<file path="src/rtl/serial_adder_ctrl.sv">
// Bit-serial adder: two halfadder cells plus an OR form a full adder, and a
// carry flop links successive LSB-first bits of the latched operands.

module halfadder (
    input  logic a_i,
    input  logic b_i,
    output logic s_o,
    output logic c_o
);
    assign s_o = a_i ^ b_i;
    assign c_o = a_i & b_i;
endmodule

module serial_adder_ctrl #(
    parameter int WIDTH = 8
) (
    input  logic             clk,
    input  logic             rst_n,
    input  logic             start,
    input  logic [WIDTH-1:0] a,
    input  logic [WIDTH-1:0] b,
    output logic             busy,
    output logic             done,
    output logic [WIDTH-1:0] sum,
    output logic             cout
);
    localparam int CW = (WIDTH > 1) ? $clog2(WIDTH) : 1;
    localparam logic [CW-1:0] LAST = CW'(WIDTH - 1);

    typedef enum logic [1:0] {
        IDLE  = 2'd0,
        SHIFT = 2'd1,
        DONE  = 2'd2
    } state_t;

    state_t           state_q;
    logic [WIDTH-1:0] sa_q;
    logic [WIDTH-1:0] sb_q;
    logic [WIDTH-1:0] r_q;
    logic             c_q;
    logic [CW-1:0]    cnt_q;
    logic [WIDTH-1:0] sum_q;
    logic             cout_q;
    logic             busy_q;
    logic             done_q;

    logic             p;
    logic             g0;
    logic             g1;
    logic             s_d;
    logic             c_d;
    logic [WIDTH-1:0] r_d;

    // First cell yields propagate/generate; second folds in the stored carry.
    halfadder u_ha0 (
        .a_i (sa_q[0]),
        .b_i (sb_q[0]),
        .s_o (p),
        .c_o (g0)
    );

    halfadder u_ha1 (
        .a_i (p),
        .b_i (c_q),
        .s_o (s_d),
        .c_o (g1)
    );

    assign c_d = g0 | g1;
    assign r_d = {s_d, r_q[WIDTH-1:1]};

    always_ff @(posedge clk or negedge rst_n) begin
        if (!rst_n) begin
            state_q <= IDLE;
            sa_q    <= '0;
            sb_q    <= '0;
            r_q     <= '0;
            c_q     <= 1'b0;
            cnt_q   <= '0;
            sum_q   <= '0;
            cout_q  <= 1'b0;
            busy_q  <= 1'b0;
            done_q  <= 1'b0;
        end else begin
            case (state_q)
                IDLE: begin
                    if (start) begin
                        sa_q    <= a;
                        sb_q    <= b;
                        r_q     <= '0;
                        c_q     <= 1'b0;
                        cnt_q   <= '0;
                        busy_q  <= 1'b1;
                        state_q <= SHIFT;
                    end
                end
                SHIFT: begin
                    sa_q  <= sa_q >> 1;
                    sb_q  <= sb_q >> 1;
                    r_q   <= r_d;
                    c_q   <= c_d;
                    cnt_q <= cnt_q + CW'(1);
                    // Results are published only once the final bit is in.
                    if (cnt_q == LAST) begin
                        sum_q   <= r_d;
                        cout_q  <= c_d;
                        busy_q  <= 1'b0;
                        done_q  <= 1'b1;
                        state_q <= DONE;
                    end
                end
                DONE: begin
                    done_q  <= 1'b0;
                    state_q <= IDLE;
                end
                default: begin
                    busy_q  <= 1'b0;
                    done_q  <= 1'b0;
                    state_q <= IDLE;
                end
            endcase
        end
    end

    assign busy = busy_q;
    assign done = done_q;
    assign sum  = sum_q;
    assign cout = cout_q;

endmodule
</file>
<file path="config.mk">
export PLATFORM = ihp-sg13g2
export DESIGN_NAME = serial_adder_ctrl
export DESIGN_NICKNAME = d
export VERILOG_FILES = /design/src/rtl/serial_adder_ctrl.sv
export SDC_FILE = /design/constraint.sdc
export NUM_CORES = 1
export LEC_CHECK = 0
export ABC_AREA = 1
export ABC_CLOCK_PERIOD_IN_PS = 2000
export BUFFER_PORTS_ARGS = -buffer_cell sg13g2_buf_2
export CAP_MARGIN = 5
export CORE_ASPECT_RATIO = 0.5
export CORE_UTILIZATION = 40
export CTS_CLUSTER_DIAMETER = 50
export DETAILED_ROUTE_END_ITERATION = 8
export PLACE_DENSITY = 0.71
export SYNTH_ARGS = -nofsm -noshare
export SYNTH_HDL_FRONTEND = slang
export SYNTH_SLANG_ARGS = --single-unit
</file>
<file path="constraint.sdc">
create_clock -name clk -period 2 [get_ports clk]
set_clock_uncertainty 0.05 [all_clocks]
set_input_delay 0.3 -clock clk [delete_from_list [all_inputs] [get_ports clk]]
set_output_delay 0.3 -clock clk [all_outputs]
set_load 0.03 [all_outputs]
</file>
==> flow_summary_export.csv, run 1 <==
group,metric,value,unit
outcome,run_status,"finished clean",
critical_path,cpMostUsedCell,"nor2_1",
synth,synth-seq-cells,40,
route,num_vias,1327,
synth,syn_avg_cell_area,16.7,um^2
critical_path,cp-start-kind,"register",
critical_path,worstSetupPathDepth,8,
power,combPwrFrac,26.8,%
timing,layout_setup_ws,687,ps
global_route,grt_first_pass_wirelength,8630,um
critical_path,path_delay_family,"buffers and inverters",
synth,yosys_warnings,1,
synth,post-synth-top-count-cell,"nand2_1",
power,p_switching,766,uW
flow_run,drv_cap,0,
timing,setup_viol,0,
timing,worstMarginPinSlew,230,ps
hold_path,min_path_type,"input port to register",
placed_design,io_buffers,29,
global_route,antenna_found_initial,0,
power,switching_share,27.4,%
clock_tree,clockBufferDepth,2,
critical_path,crit_slowest_cell,"dfrbpq_1",
synth,yosys-top-cells-area,"dfrbpq_1 62%, nand2_1 9.6%, o21ai_1 8.9%, a21oi_1 5.5%, nor2_1 4.4%",
route,drc,0,
timing,finalHoldViolCount,0,
critical_path,r2r_cells,8,
placed_design,place_ws,704,ps
synth,synth.distinct_cells,15,
power,p_int,2030,uW
floorplanning,initial_core_util,41.7,%
clock_tree,h-tree-depth,3,
route,antenna_left,0,
finish,n_antenna_cell,0,
critical_path,critPathMaxFanout,8,
floorplanning,die_h,97.9,um
critical_path,max_stage_delay,220,ps
route,drt_iter0_markers,66,
finish,drive_gt1_share,19.1,%
hold_path,hp-start,"b[7]",
critical_path,r2r-start,"state_q[0]$_DFFE_PN0P_",
critical_path,regToRegSetupSlack,690,ps
floorplanning,taps,0,
synth,syn_area,3160,um^2
clock_tree,cts_buffers,9,
hold_path,whs_endpoint,"sb_q[7]$_DFFE_PN0P_",
timing,period_minus_slack,1310,ps
clock_tree,cts_resized,0,
clock_tree,cts_tree,"built",
finish,final_area,3600,um^2
floorplanning,ios,30,
placed_design,gp_routability_congestion,0.467,
floorplanning,core_area,7580,um^2
synth,syn_inst,189,
timing,fmax,0.761,GHz
timing,fin_crit_sh,65.7,%
placed_design,hpwl,4020,um
global_route,grt_pass1_vias,1459,
global_route,grt_max_degree,9,
timing,relSlewSlack,90.8,%
route,viasPerCell,5.62,
power,vdd_drop_max,8.53,mV
critical_path,reg2reg_to,"cnt_q[1]$_DFFE_PN0P_",
clock_tree,cts_sinks,40,
critical_path,worstSetupPathType,"register to register",
clock_tree,root_buffer,"buf_4",
critical_path,path_cells,"nand2_2 -> buf_1 -> nand2_2 -> buf_1 -> inv_1 -> nor2_1 -> nor2_1 -> nor2_1",
clock_tree,clkSlewWorstSetupHoldPaths,40,ps
synth,seq_area_frac_synth,62.0,%
timing,finalSetupTns,0,ps
floorplanning,die_w,161,um
power,clockPowerShare,11.7,%
power,leakagePower,0.264,uW
placed_design,placed_cells,227,
finish,final_nets,257,
hold_path,holdPathStages,3,
floorplanning,die_area,15700,um^2
route,drt_first_pass_iters,4,
synth,synth_flop_cell,"dfrbpq_1",
clock_tree,cts_setup_buffers,0,
synth,synth_largest_area_cell,"dfrbpq_1",
critical_path,cp_num_buf_inv,3,
finish,area_growth,13.9,%
route,avgRoutedWirePerCell,21.7,um
finish,fillCellCount,456,
timing,whs,210,ps
timing,maxSlewViolCount,0,
timing,rsz0062_at_grt,"false",
global_route,grtUsageTotal,4.86,%
floorplanning,rows,16,
clock_tree,clock_latency,220,ps
synth,ys_top_cells_by_count,"42 x nand2_1, 40 x dfrbpq_1, 31 x o21ai_1, 19 x a21oi_1, 19 x nor2_1",
timing,drv_fanout,0,
synth,synth_nets,208,
synth,yosys.area.top_type_share,62.0,%
clock_tree,hold_buffers,0,
route,routed_wirelength,5110,um
finish,fin_cells,236,
global_route,grt_overflow,0,
critical_path,cp.required,2050,ps
placed_design,post_dp_cell_area,3470,um^2
critical_path,worst_setup_path_end_kind,"register",
critical_path,cp.arrival,1360,ps
power,p_per_area,777,nW/um^2
power,sequentialPowerShare,61.6,%
layout make-up:
class / instances / area, um^2 / share of cell area (%)
inverters: 20 / 120 / 3.33
repair buffers: 45 / 379 / 10.5
clock buffers: 9 / 131 / 3.63
multi-input cells: 122 / 1010 / 28.1
flip-flops and latches: 40 / 1960 / 54.4
logic make-up (layout without fill, tap and decap cells):
| family | after synthesis | after routing | synth area share, % |
|---|---|---|---|
| AOI/OAI and AO/OA | 52 | 52 | 15.1 |
| and+or+nand+nor | 70 | 70 | 16.9 |
| DFF | 40 | 40 | 62.0 |
| buffers and inverters | 27 | 74 | 6.03 |
tightest hold or removal path, cell delays in order:
cell and delay (ps):
buf_2 60, inv_1 30, o21ai_1 50
how the worst max path moves through the flow:
stage                      endpoint  slack [ps]              startpoint
2_1_floorplan    sum[1]$_DFFE_PN0P_        1130  state_q[1]$_DFFE_PN0P_
3_3_place_gp   cnt_q[1]$_DFFE_PN0P_         780                   start
3_5_place_dp   cnt_q[1]$_DFFE_PN0P_         700  state_q[0]$_DFFE_PN0P_
4_1_cts        cnt_q[1]$_DFFE_PN0P_         680  state_q[0]$_DFFE_PN0P_
5_1_grt        cnt_q[1]$_DFFE_PN0P_         520  state_q[0]$_DFFE_PN0P_
6_report       cnt_q[1]$_DFFE_PN0P_         690  state_q[0]$_DFFE_PN0P_
cells in the final DEF, fill, tap and decap left out, drive strengths merged:
cell type   n
inv        20
buf        54
o21ai      31
dfrbpq     40
a21o        1
nand2      45
a21oi      19
nor2       21
a22oi       1
nand3       4
power groups by stage:
stage	clock network [uW]	registers, uW	logic (uW)
floorplan	0	1800	435
global placement	0	1730	734
detailed placement	0	1740	754
CTS	334	1720	763
global route	365	1750	864
finish	326	1720	749
sequential cells by signal (all words and copies together), names as in the netlist:
register and cells:
sa_q 8, sb_q 8, sum 8, r_q 7, cnt_q 3, state_q 2
busy 1, c_q 1, cout 1, done 1
metrics by stage:
step                util, %  total power [uW]
global placement       45.8              2460
CTS                    47.5              2820
finish                 47.5              2800
global route           47.5              2980
floorplan                 -              2240
detailed placement     45.8              2490
per-layer routing:
metal	wire, um	vias to the layer above	share of wire (%)	track usage (%)
Metal4	12	0	0.23	0
Metal1	-	739	-	-
Metal2	2930	586	57	12.4
Metal3	2170	2	42	7.67
Metal5	0	-	0	0
Note: power is estimated with default switching activity, not from simulation.
==> run 2, diff against run 1 <==
- ABC_AREA: 1 -> 0
- ABC_CLOCK_PERIOD_IN_PS: 2000 -> 1350
- clock period: 2 -> 1.35 ns (I/O delays scaled with it)
==> run 2 against run 1 <==
Net effect:
- largest cell class unchanged
- flip-flop and latch count unchanged
- worst hold slack got worse by 52 ps
- die area increased by 0.78%
- global-route usage decreased by 0.52 points
==> flow_summary_export.csv, run 2 <==
group,metric,value,unit
outcome,run_status,"finished clean",
clock_tree,cts_setup_buffers,0,
finish,final_nets,204,
finish,area_growth,12.7,%
timing,finalSetupTns,0,ps
placed_design,io_buffers,29,
clock_tree,hold_buffers,0,
placed_design,gp_routability_congestion,0.483,
global_route,grt_max_degree,9,
timing,period_minus_slack,1100,ps
flow_run,drv_cap,0,
timing,worstMarginPinSlew,344,ps
critical_path,worstSetupPathType,"register to register",
placed_design,post_dp_cell_area,3470,um^2
route,num_vias,1077,
critical_path,r2r-start,"state_q[0]$_DFFE_PN0P_",
critical_path,worst_setup_path_end_kind,"register",
placed_design,hpwl,3590,um
route,routed_wirelength,4590,um
timing,finalHoldViolCount,0,
route,avgRoutedWirePerCell,25.1,um
critical_path,critPathMaxFanout,8,
power,vdd_drop_max,12.5,mV
synth,synth_largest_area_cell,"dfrbpq_1",
clock_tree,cts_sinks,40,
timing,maxSlewViolCount,0,
critical_path,regToRegSetupSlack,250,ps
floorplanning,rows,16,
clock_tree,clockBufferDepth,2,
route,drt_first_pass_iters,4,
timing,setup_viol,0,
floorplanning,ios,30,
power,clockPowerShare,11.4,%
synth,yosys-top-cells-area,"dfrbpq_1 61%, mux2_1 20%, a22oi_1 3.4%, o21ai_1 2.8%, buf_8 2.2%",
floorplanning,initial_core_util,42.0,%
synth,synth_nets,155,
finish,final_common_cell,"dfrbpq_1",
synth,synth_flop_cell,"dfrbpq_1",
synth,ys_top_cells_by_count,"40 x dfrbpq_1, 36 x mux2_1, 12 x inv_1, 10 x a22oi_1, 10 x o21ai_1",
global_route,grtUsageTotal,4.34,%
critical_path,reg2reg_to,"r_q[6]$_DFFE_PN0P_",
timing,fmax,0.912,GHz
critical_path,cp-startpoint,"state_q[0]$_DFFE_PN0P_",
power,p_per_area,1180,nW/um^2
clock_tree,clock_latency,220,ps
critical_path,cp-start-kind,"register",
floorplanning,core_area,7610,um^2
clock_tree,root_buffer,"buf_4",
floorplanning,die_area,15800,um^2
synth,syn_area,3200,um^2
finish,drive_gt1_share,23.5,%
power,switching_share,23.8,%
timing,relSlewSlack,86.3,%
timing,rsz0062_at_grt,"false",
route,drt_iter0_markers,51,
clock_tree,cts_tree,"built",
clock_tree,clkSlewWorstSetupHoldPaths,40,ps
power,leakagePower,0.270,uW
synth,synth-seq-cells,40,
power,sequentialPowerShare,59.4,%
global_route,antenna_found_initial,0,
route,antenna_left,0,
timing,drv_fanout,0,
hold_path,min_path_type,"input port to async pin",
timing,layout_setup_ws,254,ps
finish,final_area,3600,um^2
placed_design,place_ws,254,ps
floorplanning,die_h,98.2,um
global_route,grt_overflow,0,
power,p_switching,1020,uW
critical_path,cp.arrival,1150,ps
synth,post-synth-top-count-cell,"dfrbpq_1",
floorplanning,taps,0,
finish,n_antenna_cell,0,
route,viasPerCell,5.89,
synth,synth.distinct_cells,19,
clock_tree,cts_resized,0,
critical_path,crit_end,"r_q[6]$_DFFE_PN0P_",
clock_tree,cts_buffers,9,
synth,seq_area_frac_synth,61.3,%
power,p_int,3250,uW
power,combPwrFrac,29.3,%
synth,yosys_warnings,1,
timing,whs,159,ps
finish,layout_common_cells,"40 x dfrbpq_1, 36 x mux2_1, 32 x buf_2",
route,drc,0,
critical_path,r2r_cells,5,
synth,syn_inst,136,
timing,fin_crit_sh,81.2,%
global_route,grt_first_pass_wirelength,7520,um
global_route,grt_pass1_vias,1186,
critical_path,cp.required,1400,ps
floorplanning,die_w,161,um
synth,yosys.area.top_type_share,61.3,%
synth,syn_avg_cell_area,23.5,um^2
clock_tree,h-tree-depth,3,
[run 2: layout make-up]
cell class | instances | area [um^2]
multi-input combinational | 77 | 1060
clock buffer | 9 | 131
fill | 436 | 4010
inverter | 13 | 76.2
timing repair buffer | 44 | 377
sequential | 40 | 1960
[run 2: worst min-delay path by stage]
stage / cells past startpoint / start / slack (ps) / end
2_1_floorplan: 1 / cnt_q[2]$_DFFE_PN0P_ / 220 / cnt_q[2]$_DFFE_PN0P_
3_3_place_gp: 2 / cout$_DFFE_PN0P_ / 230 / cout$_DFFE_PN0P_
3_5_place_dp: 2 / cout$_DFFE_PN0P_ / 240 / cout$_DFFE_PN0P_
4_1_cts: 1 / rst_n / 150 / sum[6]$_DFFE_PN0P_
5_1_grt: 1 / rst_n / 140 / sum[6]$_DFFE_PN0P_
6_report: 1 / rst_n / 160 / sa_q[1]$_DFFE_PN0P_
[run 2: cells by family (layout without fill, tap and decap cells)]
group                     after synthesis  in the layout  share of synthesized area [%]
buffers and inverters                  19             66                           5.62
and+or+nand+nor                        15             15                           4.09
xor gates and xnor gates                2              2                          0.909
muxes                                  36             36                           20.4
AOI/OAI and AO/OA                      24             24                           7.60
DFF                                    40             40                           61.3
[run 2: power groups by stage]
| stage | logic, uW | registers [uW] | clock network [uW] |
|---|---|---|---|
| detailed placement | 1260 | 2560 | 0 |
| global route | 1370 | 2580 | 546 |
| global placement | 1230 | 2540 | 0 |
| CTS | 1260 | 2540 | 501 |
| finish | 1250 | 2530 | 485 |
| floorplan | 935 | 2610 | 0 |
[run 2: through the flow]
stage	total power, uW	utilization, %	std cells
after global routing	4500	47.3	183
after floorplan	3550	-	136
final	4260	47.3	183
after CTS	4300	47.3	183
after global placement	3770	45.6	174
after detailed placement	3820	45.6	174
[run 2: worst max-delay path, stage by stage (launching register included)]
cell,delay [ps]
dfrbpq_1,240
o21ai_1,150
buf_1,180
buf_1,190
a22oi_1,110
inv_1,50
[run 2: routing by layer]
layer | GRT usage, % | vias to the layer above | routed length [um]
Metal1 | - | 604 | -
Metal2 | 10.3 | 461 | 2420
Metal4 | 0 | 0 | 39
Metal3 | 7.46 | 12 | 2140
Metal5 | 0 | - | 0
==> run 3, diff against run 2 <==
- ABC_AREA: 0 -> 1
- ABC_CLOCK_PERIOD_IN_PS: 1350 -> 1100
- clock period: 1.35 -> 1.1 ns (I/O delays scaled with it)
==> run 3 against run 2 <==
Net effect:
- worst hold slack worse by 94 ps
- die area is 0.77% lower
- cell count rose by 31%
- clock power is 26% higher
- final area increased by 0.91%
- combinational power increased by 10%
- largest power group unchanged
- via count grew 26%
- sequential power rose by 24%
- flip-flop and latch count is the same
- setup slack got worse by 160 ps
- non-clock buffer count is 4 higher
- highest routed layer unchanged
- critical endpoint is now sb_q[5]$_DFFE_PN0P_
==> flow_summary_export.csv, run 3 (synthesis gave the netlist of run 1 again) <==
group,metric,value,unit
critical_path,r2r_cells,6,
clock_tree,cts_buffers,9,
route,dr_wl_metal3,2160,um
finish,area_growth,14.9,%
route,num_vias,1357,
timing,period_minus_slack,1010,ps
floorplanning,die_h,97.9,um
hold_path,min_path_type,"input port to register",
clock_tree,hold_buffers,0,
placed_design,post_dp_cell_area,3500,um^2
timing,fin_crit_sh,91.4,%
clock_tree,root_buffer,"buf_4",
critical_path,reg2reg_to,"sb_q[5]$_DFFE_PN0P_",
floorplanning,initial_core_util,41.7,%
route,drt_first_pass_iters,4,
global_route,antenna_found_initial,0,
critical_path,cp.required,1150,ps
floorplanning,die_area,15700,um^2
floorplanning,rows,16,
clock_tree,cts_tree,"built",
critical_path,crit_slowest_cell,"dfrbpq_1",
critical_path,cp-startpoint,"state_q[1]$_DFFE_PN0P_",
route,highest_layer,"Metal4",
timing,finalSetupTns,0,ps
finish,final_common_cell,"nand2_1",
finish,drive_gt1_share,21.3,%
critical_path,cp-start-kind,"register",
floorplanning,taps,0,
floorplanning,ios,30,
finish,layout_common_cells,"42 x nand2_1, 40 x dfrbpq_1, 34 x buf_2",
critical_path,regToRegSetupSlack,90,ps
route,wl_metal4,43,um
placed_design,io_buffers,29,
timing,drv_fanout,0,
outcome,run_status,"finished clean",
power,leakagePower,0.266,uW
critical_path,critPathMaxFanout,7,
flow_run,drv_cap,0,
clock_tree,cts_sinks,40,
critical_path,path_delay_family,"buffers and inverters",
hold_path,holdPathStages,3,
clock_tree,clock_latency,230,ps
timing,whs,64.5,ps
critical_path,worst_setup_path_end_kind,"register",
critical_path,cp.arrival,1060,ps
floorplanning,die_w,161,um
timing,maxSlewViolCount,0,
critical_path,cpMostUsedCell,"buf_1",
power,p_per_area,1410,nW/um^2
clock_tree,clkSlewWorstSetupHoldPaths,40,ps
critical_path,worstSetupPathType,"register to register",
critical_path,cp_num_buf_inv,3,
timing,finalHoldViolCount,0,
power,vdd_drop_max,12.8,mV
global_route,grt_pass1_vias,1480,
global_route,grtUsageTotal,5.02,%
route,antenna_left,0,
route,avgRoutedWirePerCell,22.2,um
route,wl_metal2,3100,um
global_route,grt_overflow,0,
clock_tree,h-tree-depth,3,
critical_path,path_cells,"inv_4 -> nand2_2 -> buf_1 -> buf_1 -> o21ai_1 -> a21oi_1",
placed_design,hpwl,4030,um
route,viasPerCell,5.68,
timing,fmax,0.995,GHz
global_route,grt_max_degree,9,
timing,setup_viol,0,
finish,final_nets,260,
route,drt_iter0_markers,59,
finish,n_antenna_cell,0,
critical_path,worstSetupPathDepth,6,
critical_path,r2r-start,"state_q[1]$_DFFE_PN0P_",
timing,worstMarginPinSlew,210,ps
timing,rsz0062_at_grt,"false",
finish,final_area,3630,um^2
floorplanning,core_area,7580,um^2
timing,relSlewSlack,91.6,%
route,routed_wirelength,5310,um
global_route,grt_first_pass_wirelength,8810,um
route,drc,0,
placed_design,gp_routability_congestion,0.467,
hold_path,hp-start,"b[7]",
clock_tree,clockBufferDepth,2,
critical_path,max_stage_delay,230,ps
critical_path,crit_end,"sb_q[5]$_DFFE_PN0P_",
==> run 3: changes by cell type in the layout (fill, tap and decap cells not counted), sizes merged, moves of 7 or more <==
cell / change
a22oi: -9
a21oi: +17
o21ai: +21
mux2: -36
nand2: +41
nor2: +19
inv: +7
==> run 3: layout make-up <==
type	count	area [um^2]
multi-input cells	122	1010
repair buffers	48	410
clock buffers	9	131
flip-flops and latches	40	1960
inverters	20	122
fillers	440	3940
==> run 3: per-stage QoR <==
stage	worst slack, ps	std cells	utilization [%]	total power [uW]
after floorplan	227	189	-	4070
after global placement	136	230	46.2	4490
after detailed placement	119	230	46.2	4550
after CTS	99.9	239	47.9	5160
after global routing	1.21	239	47.9	5440
final	94.7	239	47.9	5120
==> run 3: tightest hold or removal path, stage by stage <==
cell	delay, ps
buf_2	60
inv_1	30
o21ai_1	50
==> run 3: metal layers <==
| layer | vias to the layer above | global-route usage, % |
|---|---|---|
| Metal1 | 747 | - |
| Metal2 | 597 | 13.7 |
| Metal3 | 13 | 7.29 |
| Metal4 | 0 | 0 |
| Metal5 | - | 0 |
==> run 3: worst min-delay path by stage <==
stage | to | slack (ps)
2_1_floorplan | busy$_DFFE_PN0P_ | 210
3_3_place_gp | r_q[5]$_DFFE_PN0P_ | 220
3_5_place_dp | cnt_q[2]$_DFFE_PN0P_ | 230
4_1_cts | r_q[4]$_DFFE_PN0P_ | 60
5_1_grt | r_q[4]$_DFFE_PN0P_ | 50
6_report | sb_q[7]$_DFFE_PN0P_ | 60
==> run 3: repair_timing <==
item | CTS | global route
setup buffers | 0 | 0
endpoints found under the setup margin | 0 | 1
resized for setup | 0 | 1
==> run 3: power breakdown <==
part | total, uW | switching [uW] | internal (uW)
clock network | 612 | 312 | 299
registers | 3130 | 224 | 2910
logic | 1380 | 887 | 494
total | 5120 | 1420 | 3700
